**src/rtl/io_arb_pkg.sv**
```systemverilog
// io_arb_pkg: shared state type, counter sizing helper and pad tristate
// constant for the IO pad arbiter.
package io_arb_pkg;

  typedef enum logic [1:0] {
    IDLE  = 2'd0,
    OWN   = 2'd1,
    DRAIN = 2'd2
  } arb_state_t;

  localparam logic OEB_TRISTATE = 1'b1;

  function automatic int cnt_width(input int max_val);
    int w;
    w = $clog2(max_val + 1);
    return (w < 1) ? 1 : w;
  endfunction

endpackage

```
**src/rtl/io_arb_rr_pick.sv**
```systemverilog
// io_arb_rr_pick: combinational round-robin picker. The search starts one
// past ptr and wraps, so the requester at ptr has the lowest priority.
module io_arb_rr_pick
  import io_arb_pkg::*;
#(
  parameter int NUM_REQ = 4,
  parameter int PTR_W   = $clog2(NUM_REQ)
) (
  input  logic [NUM_REQ-1:0] req,
  input  logic [PTR_W-1:0]   ptr,
  output logic               valid,
  output logic [NUM_REQ-1:0] winner
);

  logic [PTR_W-1:0] idx;
  logic             found;

  // Walk the requesters in priority order starting after ptr; first hit wins.
  always_comb begin
    winner = '0;
    found  = 1'b0;
    idx    = '0;
    for (int i = 1; i <= NUM_REQ; i++) begin
      idx = PTR_W'((int'(ptr) + i) % NUM_REQ);
      if (!found && req[idx]) begin
        winner[idx] = 1'b1;
        found       = 1'b1;
      end
    end
    valid = found;
  end

endmodule

```
**src/rtl/io_pad_arbiter.sv**
```systemverilog
// io_pad_arbiter: grants the whole user IO bank to one requester at a time,
// round-robin, with a tristate turnaround window between owners.
// Optional feature macro: IO_ARB_TENURE_EN (tenure limit / preemption).
module io_pad_arbiter
  import io_arb_pkg::*;
#(
  parameter int NUM_REQ     = 4,
  parameter int IO_WIDTH    = 24,
  parameter int TURN_CYCLES = 2,
  parameter int MAX_HOLD    = 255
) (
  input  logic                         clk,
  input  logic                         rst,
  input  logic [NUM_REQ-1:0]           req,
  input  logic [NUM_REQ*IO_WIDTH-1:0]  req_out,
  input  logic [NUM_REQ*IO_WIDTH-1:0]  req_oeb,
  output logic [NUM_REQ-1:0]           grant,
  output logic                         busy,
  input  logic [IO_WIDTH-1:0]          io_in,
  output logic [IO_WIDTH-1:0]          io_rd,
  output logic [IO_WIDTH-1:0]          io_out,
  output logic [IO_WIDTH-1:0]          io_oeb
);

  localparam int                  PTR_W      = $clog2(NUM_REQ);
  localparam int                  DRAIN_W    = cnt_width(TURN_CYCLES);
  localparam logic [IO_WIDTH-1:0] PADS_OFF   = {IO_WIDTH{OEB_TRISTATE}};
  localparam logic [PTR_W-1:0]    PTR_RESET  = PTR_W'(NUM_REQ - 1);
  localparam logic [DRAIN_W-1:0]  DRAIN_LAST = DRAIN_W'(TURN_CYCLES - 1);

  arb_state_t           state, state_n;
  logic [NUM_REQ-1:0]   grant_n;
  logic [PTR_W-1:0]     ptr, ptr_n;
  logic [DRAIN_W-1:0]   drain_cnt, drain_cnt_n;
  logic [IO_WIDTH-1:0]  io_out_n, io_oeb_n;

  logic                 pick_valid;
  logic [NUM_REQ-1:0]   pick_winner;
  logic [PTR_W-1:0]     pick_idx;
  logic                 owner_req;
  logic                 others_req;
  logic                 preempt;

  logic [IO_WIDTH-1:0]  slice_out [NUM_REQ];
  logic [IO_WIDTH-1:0]  slice_oeb [NUM_REQ];

  for (genvar g = 0; g < NUM_REQ; g++) begin : g_slice
    assign slice_out[g] = req_out[g*IO_WIDTH +: IO_WIDTH];
    assign slice_oeb[g] = req_oeb[g*IO_WIDTH +: IO_WIDTH];
  end

  io_arb_rr_pick #(
    .NUM_REQ (NUM_REQ),
    .PTR_W   (PTR_W)
  ) u_pick (
    .req    (req),
    .ptr    (ptr),
    .valid  (pick_valid),
    .winner (pick_winner)
  );

  // Convert the one-hot winner into an index for the round-robin pointer.
  always_comb begin
    pick_idx = '0;
    for (int i = 0; i < NUM_REQ; i++) begin
      if (pick_winner[i]) pick_idx = PTR_W'(i);
    end
  end

  assign owner_req  = |(req & grant);
  assign others_req = |(req & ~grant);

`ifdef IO_ARB_TENURE_EN
  localparam int                 HOLD_W   = cnt_width(MAX_HOLD);
  localparam logic [HOLD_W-1:0]  HOLD_MAX = HOLD_W'(MAX_HOLD);

  logic [HOLD_W-1:0] tenure;

  // Count owned cycles, cleared on each entry into OWN, saturating at MAX_HOLD.
  always_ff @(posedge clk or posedge rst) begin
    if (rst) begin
      tenure <= '0;
    end else if (state_n == OWN && state != OWN) begin
      tenure <= '0;
    end else if (state == OWN && tenure != HOLD_MAX) begin
      tenure <= tenure + 1'b1;
    end
  end

  assign preempt = (tenure == HOLD_MAX) && others_req;
`else
  assign preempt = 1'b0;
`endif

  // Next-state logic: arbitration, release/preemption, turnaround and pad data.
  always_comb begin
    state_n     = state;
    grant_n     = grant;
    ptr_n       = ptr;
    drain_cnt_n = drain_cnt;
    io_out_n    = io_out;
    io_oeb_n    = io_oeb;
    case (state)
      IDLE: begin
        if (pick_valid) begin
          state_n = OWN;
          grant_n = pick_winner;
          ptr_n   = pick_idx;
        end
      end
      OWN: begin
        if (!owner_req || preempt) begin
          state_n     = DRAIN;
          grant_n     = '0;
          drain_cnt_n = '0;
          io_out_n    = '0;
          io_oeb_n    = PADS_OFF;
        end else begin
          io_out_n = slice_out[ptr];
          io_oeb_n = slice_oeb[ptr];
        end
      end
      DRAIN: begin
        if (drain_cnt == DRAIN_LAST) begin
          drain_cnt_n = '0;
          if (pick_valid) begin
            state_n = OWN;
            grant_n = pick_winner;
            ptr_n   = pick_idx;
          end else begin
            state_n = IDLE;
          end
        end else begin
          drain_cnt_n = drain_cnt + 1'b1;
        end
      end
      default: begin
        state_n  = IDLE;
        grant_n  = '0;
        io_out_n = '0;
        io_oeb_n = PADS_OFF;
      end
    endcase
  end

  // State, grant, pointer, drain counter and pad registers.
  always_ff @(posedge clk or posedge rst) begin
    if (rst) begin
      state     <= IDLE;
      grant     <= '0;
      ptr       <= PTR_RESET;
      drain_cnt <= '0;
      io_out    <= '0;
      io_oeb    <= PADS_OFF;
    end else begin
      state     <= state_n;
      grant     <= grant_n;
      ptr       <= ptr_n;
      drain_cnt <= drain_cnt_n;
      io_out    <= io_out_n;
      io_oeb    <= io_oeb_n;
    end
  end

  assign busy  = (state != IDLE);
  assign io_rd = io_in;

endmodule
```
**config.mk**
```make
export PLATFORM = asap7
export DESIGN_NAME = io_pad_arbiter
export DESIGN_NICKNAME = d
export VERILOG_FILES = /design/src/rtl/io_arb_pkg.sv /design/src/rtl/io_arb_rr_pick.sv /design/src/rtl/io_pad_arbiter.sv
export SDC_FILE = /design/constraint.sdc
export NUM_CORES = 1
export LEC_CHECK = 0
export BUFFER_PORTS_ARGS = -buffer_cell BUFx2_ASAP7_75t_R
export CAP_MARGIN = 20
export CORE_MARGIN = 1
export CORE_UTILIZATION = 25
export CORNER = TC
export DETAILED_ROUTE_END_ITERATION = 10
export PLACE_DENSITY_LB_ADDON = 0.2
export SLEW_MARGIN = 20
export SYNTH_ARGS = -nofsm -noshare
export SYNTH_HDL_FRONTEND = slang
export SYNTH_HIERARCHICAL = 1
export SYNTH_MINIMUM_KEEP_SIZE = 0
export SYNTH_SLANG_ARGS = --single-unit
```
**constraint.sdc**
```tcl
# times in ps, capacitances in fF
create_clock -name clk -period 295 [get_ports clk]
set_clock_uncertainty 15 [all_clocks]
set_input_delay 14.75 -clock clk [delete_from_list [all_inputs] [get_ports clk]]
set_output_delay 14.75 -clock clk [all_outputs]
set_load 10 [all_outputs]
```
==> flow_metrics.py, run 1 <==
metrics = {
    "outcome": {
        "status": "finished, violations left",
        "violations": "setup timing",
    },
    "min_path": {
        "whs_path_depth": 6,
        "min_from": "req_oeb[84]",
        "hold-path-endpoint": "io_oeb[12]",
        "min-delay-path-class": "input port to flip-flop",
    },
    "cells_and_area": {
        "fin_area_um2": 105,
        "final_nets": 1271,
        "areaGrowthSynthToFinish_pct": 52.4,
        "drive_gt1_frac": 0.584,
        "antenna_cells": 0,
        "fin_util": 0.385,
        "fillers": 1504,
    },
    "worst_setup_path": {
        "critPathLaunch": "ptr[1]",
        "crit_required_ps": 326,
        "arrival_ps": 360,
        "crit_fanout": 72,
        "end_kind": "flip-flop",
        "cp_slowest_cell": "OA211x2",
        "start_kind": "flip-flop",
        "path_cells": "BUFx10 > OA211x2 > BUFx2 > INVx1 > AO32x1 > BUFx2",
        "critPathKind": "flip-flop to flip-flop",
        "rr_startpoint": "ptr[1]",
        "crit_path_max_incr_delay_ps": 77,
        "reg2reg_slack_ps": -34,
        "reg2reg_depth": 6,
        "regToRegEndpoint": "io_out[8]",
        "crit_top_cell": "BUFx2",
    },
    "timing": {
        "drv_slew": 0,
        "hold_viol": 0,
        "finalSetupViolations": 18,
        "setup_tns_ps": -245,
        "worst_slack_ps": -34.1,
        "fmax_ghz": 3.04,
        "post-route-period-util": 1.12,
        "worstMarginPinSlew_ps": 145,
        "post-route-min-period_ps": 329,
        "relSlewSlack": 0.548,
    },
    "synth": {
        "async_reset_ff_frac": 1.00,
        "ys_types": 32,
        "ys_seq_area_frac": 0.319,
        "synth_top_area_cell": "DFFASRHQNx1",
        "postSynthCellCount": 601,
        "syn_area_um2": 69.0,
        "yosysTopAreaCellShare": 0.319,
        "synthTopCellsByArea": "DFFASRHQNx1 32%, OA211x2 8.8%, INVx1 8.2%",
        "synth-main-ff-cell": "DFFASRHQNx1",
        "synth-seq-cells": 58,
        "yosysWarnings": 33,
        "avgSynthCellArea_um2": 0.115,
    },
    "place": {
        "place_congestion": 0.541,
        "dp_hpwl_mm": 1.55,
        "placed_area_um2": 89.7,
        "portBuffers": 250,
        "post-place-ws_ps": 20.0,
    },
    "clock_tree": {
        "cts_sinks": 58,
        "cts_buffer_depth": 2,
        "path_clk_slew_ps": 23,
        "cts_buffers": 9,
        "cts_root_buf": "BUFx4",
        "cts_tree": "done",
        "insertion_delay_ps": 63,
        "h-tree-depth": 3,
    },
    "drt": {
        "wl_per_cell_um": 1.80,
        "dr_wl_m4_um": 187,
        "via_count": 6986,
        "drc": 0,
        "wl_m3_um": 970,
        "drtAntennaViolNets": 0,
        "first_pass_iters": 2,
        "routed_via_density": 5.94,
        "drtIter0Drc": 96,
        "m2_length_um": 749,
        "finalWirelength_mm": 2.12,
    },
    "floorplanning": {
        "die_h_um": 18.6,
        "core_area_um2": 273,
        "rows": 61,
        "initial_core_util": 0.253,
        "io_pins": 299,
        "dieArea_um2": 346,
        "die-width_um": 18.6,
    },
    "power": {
        "power_density_mw_per_mm2": 23400,
        "worst_ir_drop_vdd_mv": 10.0,
        "leakage_nw": 84.3,
    },
    "global_route": {
        "grt_pass1_wl_mm": 3.25,
        "grt_usage": 0.0735,
        "globalRouteOverflowTotal": 0,
        "grt_pass1_vias": 6847,
        "grt_max_degree": 73,
    },
    "job": {
        "max_cap_viol_count": 0,
    },
}
-- routing by layer --
| layer | global-route usage | vias to the layer above |
|---|---|---|
| M2 | 0.146 | 3567 |
| M3 | 0.142 | 391 |
| M5 | 0.0409 | 24 |
| M6 | 0.00323 | 6 |
| M7 | 0 | - |
| M1 | - | 2786 |
| M4 | 0.0327 | 212 |
-- layout make-up --
| type | instances | area [um2] | area share |
|---|---|---|---|
| multi-input combinational | 336 | 34.9 | 0.332 |
| tie | 58 | 2.54 | 0.0241 |
| clock inverter | 4 | 0.306 | 0.00291 |
| sequential | 58 | 22.0 | 0.209 |
| inverter | 137 | 6.20 | 0.0589 |
| clock buffer | 12 | 1.27 | 0.0121 |
| tap | 122 | 3.56 | 0.0338 |
| timing repair buffer | 449 | 34.4 | 0.327 |
-- state kept, by name, indices dropped and copies added (netlist names) --
signal / cells
io_out: 24
grant: 4
state: 2
ptr: 2
io_oeb: 24
drain_cnt: 2
-- how the worst max path moves through the flow --
stage            endpoint  cells past startpoint
5_1_grt        io_oeb[15]                      9
3_5_place_dp    io_out[4]                      5
6_report        io_out[8]                      6
4_1_cts        io_oeb[21]                      7
3_3_place_gp     grant[0]                      6
2_1_floorplan      ptr[0]                     10
-- Yosys cell counts, drive strengths merged, types with 2 or more instances --
cell       number
AO22           10
DFFASRHQN      58
OR3             3
OR2            49
OA211          52
OAI21          27
BUF            69
NOR2            2
INV           137
AO32           26
AND2           28
OR4             3
AOI22          24
NAND2          51
AOI21           2
OA21            4
AO21           52
-- placed cells by master, fill, tap and decap left out, types with 2 or more instances in the layout --
cell / netlist / layout
BUFx2: 45 / 430
INVx1: 130 / 128
DFFASRHQNx1: 58 / 58
TIEHIx1: 1 / 58
OA211x2: 52 / 52
AO21x1: 52 / 52
NAND2x1: 51 / 51
OR2x2: 49 / 49
OAI21x1: 27 / 27
AND2x2: 27 / 26
AO32x1: 26 / 26
AOI22x1: 24 / 24
BUFx4: 0 / 9
BUFx6f: 5 / 8
INVx3: 3 / 6
AO22x2: 6 / 6
INVx2: 3 / 5
BUFx3: 15 / 5
AO22x1: 4 / 4
OA21x2: 4 / 4
OR3x1: 3 / 3
BUFx12f: 1 / 3
INVx4: 1 / 2
AND2x4: 1 / 2
OR4x1: 2 / 2
BUFx10: 0 / 2
BUFx4f: 3 / 2
AOI21x1: 2 / 2
-- per-stage QoR --
stage          hold WS, ps  std cells  total power [mW]
2_1_floorplan         25.5        658              1.86
3_3_place_gp          14.7        979              2.08
3_5_place_dp          14.7        979              2.08
4_1_cts               1.44       1173              2.44
5_1_grt               1.90       1176              2.57
6_report              4.67       1176              2.46
-- power by group --
part / total (mW) / switching (mW) / leakage [nW] / internal [mW]
clock: 0.173 / 0.0920 / 1.85 / 0.0809
combinational: 1.84 / 1.04 / 72.3 / 0.799
sequential: 0.453 / 0.0666 / 10.1 / 0.387
-- cells by family after synthesis --
group                  Yosys count  share of synthesized area
buffers and inverters          206                      0.175
and+or+nand+nor                137                      0.176
other                            1                   0.000634
AOI/OAI and AO/OA              199                      0.329
DFF                             58                      0.319
-- critical path: cells and delay by family, from the launching register on --
family | cells | cell delay [ps]
buf+inv | 4 | 85
compound gates | 2 | 100
flops | 1 | 70
-- repair_timing --
action,CTS,global route
setup buffers,0,2
resized for setup,0,17
hold endpoints to repair,81,0
hold buffers,178,0
endpoints found under the setup margin,0,26
Power figures use the tool's default switching activity.
==> run 2: changes to the inputs <==
Settings changed: CTS_BUF_LIST from default to BUFx8_ASAP7_75t_R.
==> flow_metrics.py, run 2 (synthesis gave the netlist of run 1 again) <==
metrics = {
    "drt": {
        "via_count": 6275,
        "dr_wl_m4_um": 196,
        "wl_m3_um": 872,
        "drtIter0Drc": 99,
        "routed_via_density": 6.12,
        "finalWirelength_mm": 2.01,
        "wl_per_cell_um": 1.96,
        "drc": 0,
        "first_pass_iters": 2,
        "m2_length_um": 717,
        "drtAntennaViolNets": 0,
    },
    "timing": {
        "worst_slack_ps": -4.45,
        "fmax_ghz": 3.34,
        "drv_slew": 0,
        "post-route-period-util": 1.02,
        "worstMarginPinSlew_ps": 150,
        "setup_tns_ps": -15.3,
        "fin_hold_ws_ps": 2.03,
        "rsz0062_at_grt": "no",
        "post-route-min-period_ps": 299,
        "finalSetupViolations": 5,
        "relSlewSlack": 0.531,
        "hold_viol": 0,
    },
    "cells_and_area": {
        "drive_gt1_frac": 0.513,
        "final_cell_mix": "280 x BUFx2, 130 x INVx1, 58 x DFFASRHQNx1, 58 x TIEHIx1",
        "final_nets": 1120,
        "antenna_cells": 0,
        "instances_no_fill": 1025,
        "fin_util": 0.344,
        "reg_top3": "io_oeb: 24 flops, io_out: 24 flops, grant: 4 flops",
        "layout_commonest_cell": "BUFx2",
        "areaGrowthSynthToFinish_pct": 36.1,
    },
    "min_path": {
        "min_from": "req_oeb[77]",
        "min-delay-path-class": "input port to flip-flop",
        "hold-path-endpoint": "io_oeb[5]",
        "whs_path_depth": 5,
    },
    "floorplanning": {
        "initial_core_util": 0.253,
        "core_area_um2": 273,
        "die_h_um": 18.6,
        "die-width_um": 18.6,
        "rows": 61,
        "io_pins": 299,
        "dieArea_um2": 346,
    },
    "outcome": {
        "violations": "setup timing",
        "status": "finished, violations left",
    },
    "clock_tree": {
        "post-cts-setup-buffer-count": 0,
        "cts_buffer_depth": 2,
        "path_clk_slew_ps": 15,
        "insertion_delay_ps": 53,
        "cts_buffers": 9,
        "cts_sinks": 58,
        "h-tree-depth": 3,
        "cts_tree": "done",
        "cts_root_buf": "BUFx8",
    },
    "worst_setup_path": {
        "end_kind": "flip-flop",
        "reg2reg_depth": 5,
        "regToRegEndpoint": "io_out[3]",
        "arrival_ps": 332,
        "crit_required_ps": 328,
        "critPathKind": "flip-flop to flip-flop",
        "crit_fanout": 58,
        "start_kind": "flip-flop",
        "reg2reg_slack_ps": -4,
        "rr_startpoint": "ptr[0]",
    },
    "global_route": {
        "globalRouteOverflowTotal": 0,
        "grt_usage": 0.0701,
        "grt_pass1_wl_mm": 3.07,
        "grt_max_degree": 73,
        "grt_pass1_vias": 6074,
    },
    "place": {
        "place_congestion": 0.541,
        "dp_hpwl_mm": 1.55,
        "portBuffers": 250,
        "placed_cells_incl_taps": 979,
    },
    "job": {
        "max_cap_viol_count": 0,
    },
    "power": {
        "worst_ir_drop_vdd_mv": 10.0,
        "report.power.total_mw": 2.28,
        "leakage_nw": 72.4,
        "power_density_mw_per_mm2": 24300,
    },
}
run 2: worst max-delay path, cell delays in order (launching register included):
cell	delay [ps]
DFFASRHQNx1	75
BUFx6f	37
AND2x2	50
AO21x1	22
OR2x2	22
AO32x1	31
run 2: what timing repair did:
action                     4_1_cts  5_1_grt
hold buffers                    30        0
hold endpoints to repair        36        0
resized for setup                0        1
setup endpoints to repair        0        3
run 2: through the flow:
stage               setup WS (ps)  area [um2]
finish                      -4.45        93.9
global route                0.252        93.9
CTS                          15.0        93.9
detailed placement           20.0        89.7
global placement             22.1        89.7
floorplan                    6.55        71.6
run 2: final cells by class:
type	instances	area (um2)
sequential	58	22.0
tie	58	2.54
clock buffer	9	1.57
fill	1475	179
inverter	137	6.20
multi-input combinational	336	34.9
clock inverter	7	0.452
tap	122	3.56
timing repair buffer	298	22.7
run 2: how the worst max path moves through the flow:
stage          startpoint          to  depth (start not counted)
2_1_floorplan      ptr[0]      ptr[0]                         10
3_3_place_gp       ptr[1]    grant[0]                          6
3_5_place_dp       ptr[0]   io_out[4]                          5
4_1_cts            ptr[1]  io_oeb[21]                          6
5_1_grt            ptr[1]  io_oeb[18]                          6
6_report           ptr[0]   io_out[3]                          5
run 2: power by group:
part | switching, mW | leakage [nW] | internal, mW | total [mW]
Clock | 0.0955 | 2.58 | 0.111 | 0.206
Sequential | 0.0687 | 10.1 | 0.388 | 0.457
Combinational | 0.983 | 59.7 | 0.633 | 1.62
run 2: routing by layer:
metal	part of all wire	vias up	GRT usage
M2	0.36	3166	0.141
M1	-	2484	-
M5	0.10	24	0.0430
M3	0.43	381	0.128
M6	0.0040	6	0.00323
M4	0.098	214	0.0342
M7	0	-	0
==> run 3: changes to the inputs <==
Settings changed: ABC_AREA from default to 1.
==> flow_metrics.py, run 3 <==
metrics = {
    "cells_and_area": {
        "reg_top3": "io_oeb: 24 flops, io_out: 24 flops, grant: 4 flops",
        "drive_gt1_frac": 0.524,
        "fillers": 1598,
        "final_nets": 1346,
        "antenna_cells": 0,
        "instances_no_fill": 1259,
        "layout_commonest_cell": "BUFx2",
        "areaGrowthSynthToFinish_pct": 52.9,
        "fin_util": 0.386,
        "final_cell_mix": "445 x BUFx2, 128 x NOR2x1, 111 x OAI21x1, 60 x INVx1",
    },
    "clock_tree": {
        "cts_buffer_depth": 2,
        "insertion_delay_ps": 54,
        "h-tree-depth": 3,
        "path_clk_slew_ps": 15,
        "cts_sinks": 58,
        "cts_buffers": 9,
        "cts_root_buf": "BUFx8",
        "cts_tree": "done",
    },
    "worst_setup_path": {
        "crit_required_ps": 314,
        "start_kind": "flip-flop",
        "end_kind": "flip-flop",
        "critPathKind": "flip-flop to flip-flop",
        "crit_fanout": 5,
        "arrival_ps": 364,
    },
    "floorplanning": {
        "core_area_um2": 309,
        "io_pins": 299,
        "initial_core_util": 0.252,
        "die_h_um": 19.7,
        "die-width_um": 19.7,
        "dieArea_um2": 386,
        "rows": 65,
    },
    "drt": {
        "drtIter0Drc": 85,
        "routed_via_density": 5.97,
        "wl_per_cell_um": 1.94,
        "drc": 0,
        "via_count": 7517,
        "first_pass_iters": 2,
        "finalWirelength_mm": 2.44,
        "drtAntennaViolNets": 0,
    },
    "place": {
        "placed_cells_incl_taps": 1044,
        "dp_hpwl_mm": 1.81,
        "place_congestion": 0.547,
        "post-place-ws_ps": -58.5,
        "portBuffers": 250,
    },
    "synth": {
        "postSynthCellCount": 628,
        "synth-seq-cells": 58,
        "ys_seq_area_frac": 0.282,
        "async_reset_ff_frac": 1.00,
        "synth_top_area_cell": "DFFASRHQNx1",
        "ys_types": 27,
        "yosysWarnings": 33,
        "syn_area_um2": 77.9,
        "synthTopCellsByArea": "DFFASRHQNx1 28%, OAI21x1 17%, NOR2x1 14%",
        "avgSynthCellArea_um2": 0.124,
        "synth_most_common_cell": "NOR2x1",
        "synthTopCellsByCount": "128 x NOR2x1, 111 x OAI21x1, 60 x INVx1",
        "yosysTopAreaCellShare": 0.282,
        "synth-main-ff-cell": "DFFASRHQNx1",
    },
    "power": {
        "switching_share": 0.550,
        "switchingPower_mw": 1.39,
        "report.power.total_mw": 2.52,
        "leakage_nw": 94.5,
        "worst_ir_drop_vdd_mv": 6.16,
        "internal-power_mw": 1.13,
        "power_density_mw_per_mm2": 21200,
        "pwr-share-seq": 0.172,
        "p_clk_frac": 0.084,
        "combPwrFrac": 0.744,
    },
    "timing": {
        "fmax_ghz": 2.90,
        "setup_tns_ps": -304,
        "post-route-period-util": 1.17,
        "relSlewSlack": 0.608,
        "rsz0062_at_grt": "yes",
        "worst_slack_ps": -49.7,
        "drv_slew": 0,
        "hold_viol": 0,
        "worstMarginPinSlew_ps": 125,
        "finalSetupViolations": 7,
        "post-route-min-period_ps": 345,
    },
    "outcome": {
        "violations": "setup timing",
        "status": "finished, violations left",
    },
    "job": {
        "max_cap_viol_count": 0,
    },
    "min_path": {
        "min-delay-path-class": "input port to flip-flop",
    },
    "global_route": {
        "grt_max_degree": 66,
        "globalRouteOverflowTotal": 0,
        "grt_pass1_wl_mm": 3.83,
        "grt_pass1_vias": 7783,
        "grt_usage": 0.0781,
    },
}
==> run 3: changes by cell type after synthesis, sizes merged, moves of 48 or more <==
cell   before  now
OAI21      27  111
NOR2        2  132
OA211      52    0
INV       137   72
OAI22       1   49
OR2        49    0
==> run 3: what timing repair did <==
item	CTS	global route
pin swaps	15	3
resized for setup	23	10
setup endpoints to repair	55	49
hold buffers	195	0
setup buffers	4	0
endpoints found under the hold margin	70	0
==> run 3: area by class of cell <==
cell class,count,area [um2],area share
Tap cell,130,3.79,0.0318
Tie cell,58,2.54,0.0213
Clock inverter,6,0.306,0.00257
Sequential cell,58,22.0,0.185
Multi-Input combinational cell,429,47.1,0.395
Clock buffer,10,1.75,0.0147
Timing Repair Buffer,496,38.1,0.319
Inverter,72,3.60,0.0302
==> run 3: worst paths after layout <==
kind                           endpoint  slack, ps          from  depth (start not counted)
setup / recovery               grant[0]        -50        ptr[0]                         14
hold / removal                io_oeb[4]          3   req_oeb[76]                          5
setup reg to reg               grant[0]        -50        ptr[0]                         14
hold reg to reg            drain_cnt[1]         42  drain_cnt[1]                          1
max in group asynchronous    io_oeb[22]        208           rst                          5
min in group asynchronous    io_out[22]         11           rst                          5
==> run 3: metrics by stage <==
step | hold slack, ps | instance area, um2
detailed placement | 14.7 | 101
finish | 2.51 | 119
floorplan | 23.0 | 80.9
CTS | 0.904 | 119
global placement | 14.7 | 101
global route | 0.191 | 119
==> run 3: power by group through the flow <==
stage	Sequential (mW)	Clock, mW	Combinational (mW)
finish	0.434	0.211	1.88
global route	0.442	0.224	1.97
CTS	0.435	0.216	1.89
detailed placement	0.439	0	1.82
global placement	0.439	0	1.82
floorplan	0.425	0	1.53
==> run 3: worst max-delay path, stage by stage (launching register included) <==
cell         delay (ps)
DFFASRHQNx1          72
INVx5                20
BUFx12f              24
NAND2x2              13
AOI21x1              11
NOR2x1               21
NAND2x2              18
BUFx6f               23
BUFx3                19
NOR3x1               11
NOR2x1               13
NAND2x1              11
AND2x2               22
NAND3x1              12
NAND2x1              15
==> run 3: metal layers <==
layer,global-route usage,wire length (um),part of all wire
M4,0.0209,178,0.073
M7,0,0,0
M5,0.0333,180,0.074
M3,0.158,1150,0.47
M2,0.167,922,0.38
M6,0.00214,5,0.0021
==> run 3: cells by family after synthesis <==
logic type | after synthesis | synth area share
AOI/OAI and AO/OA | 221 | 0.340
buffers and inverters | 140 | 0.122
DFF | 58 | 0.282
other | 1 | 0.000561
and+or+nand+nor | 208 | 0.255
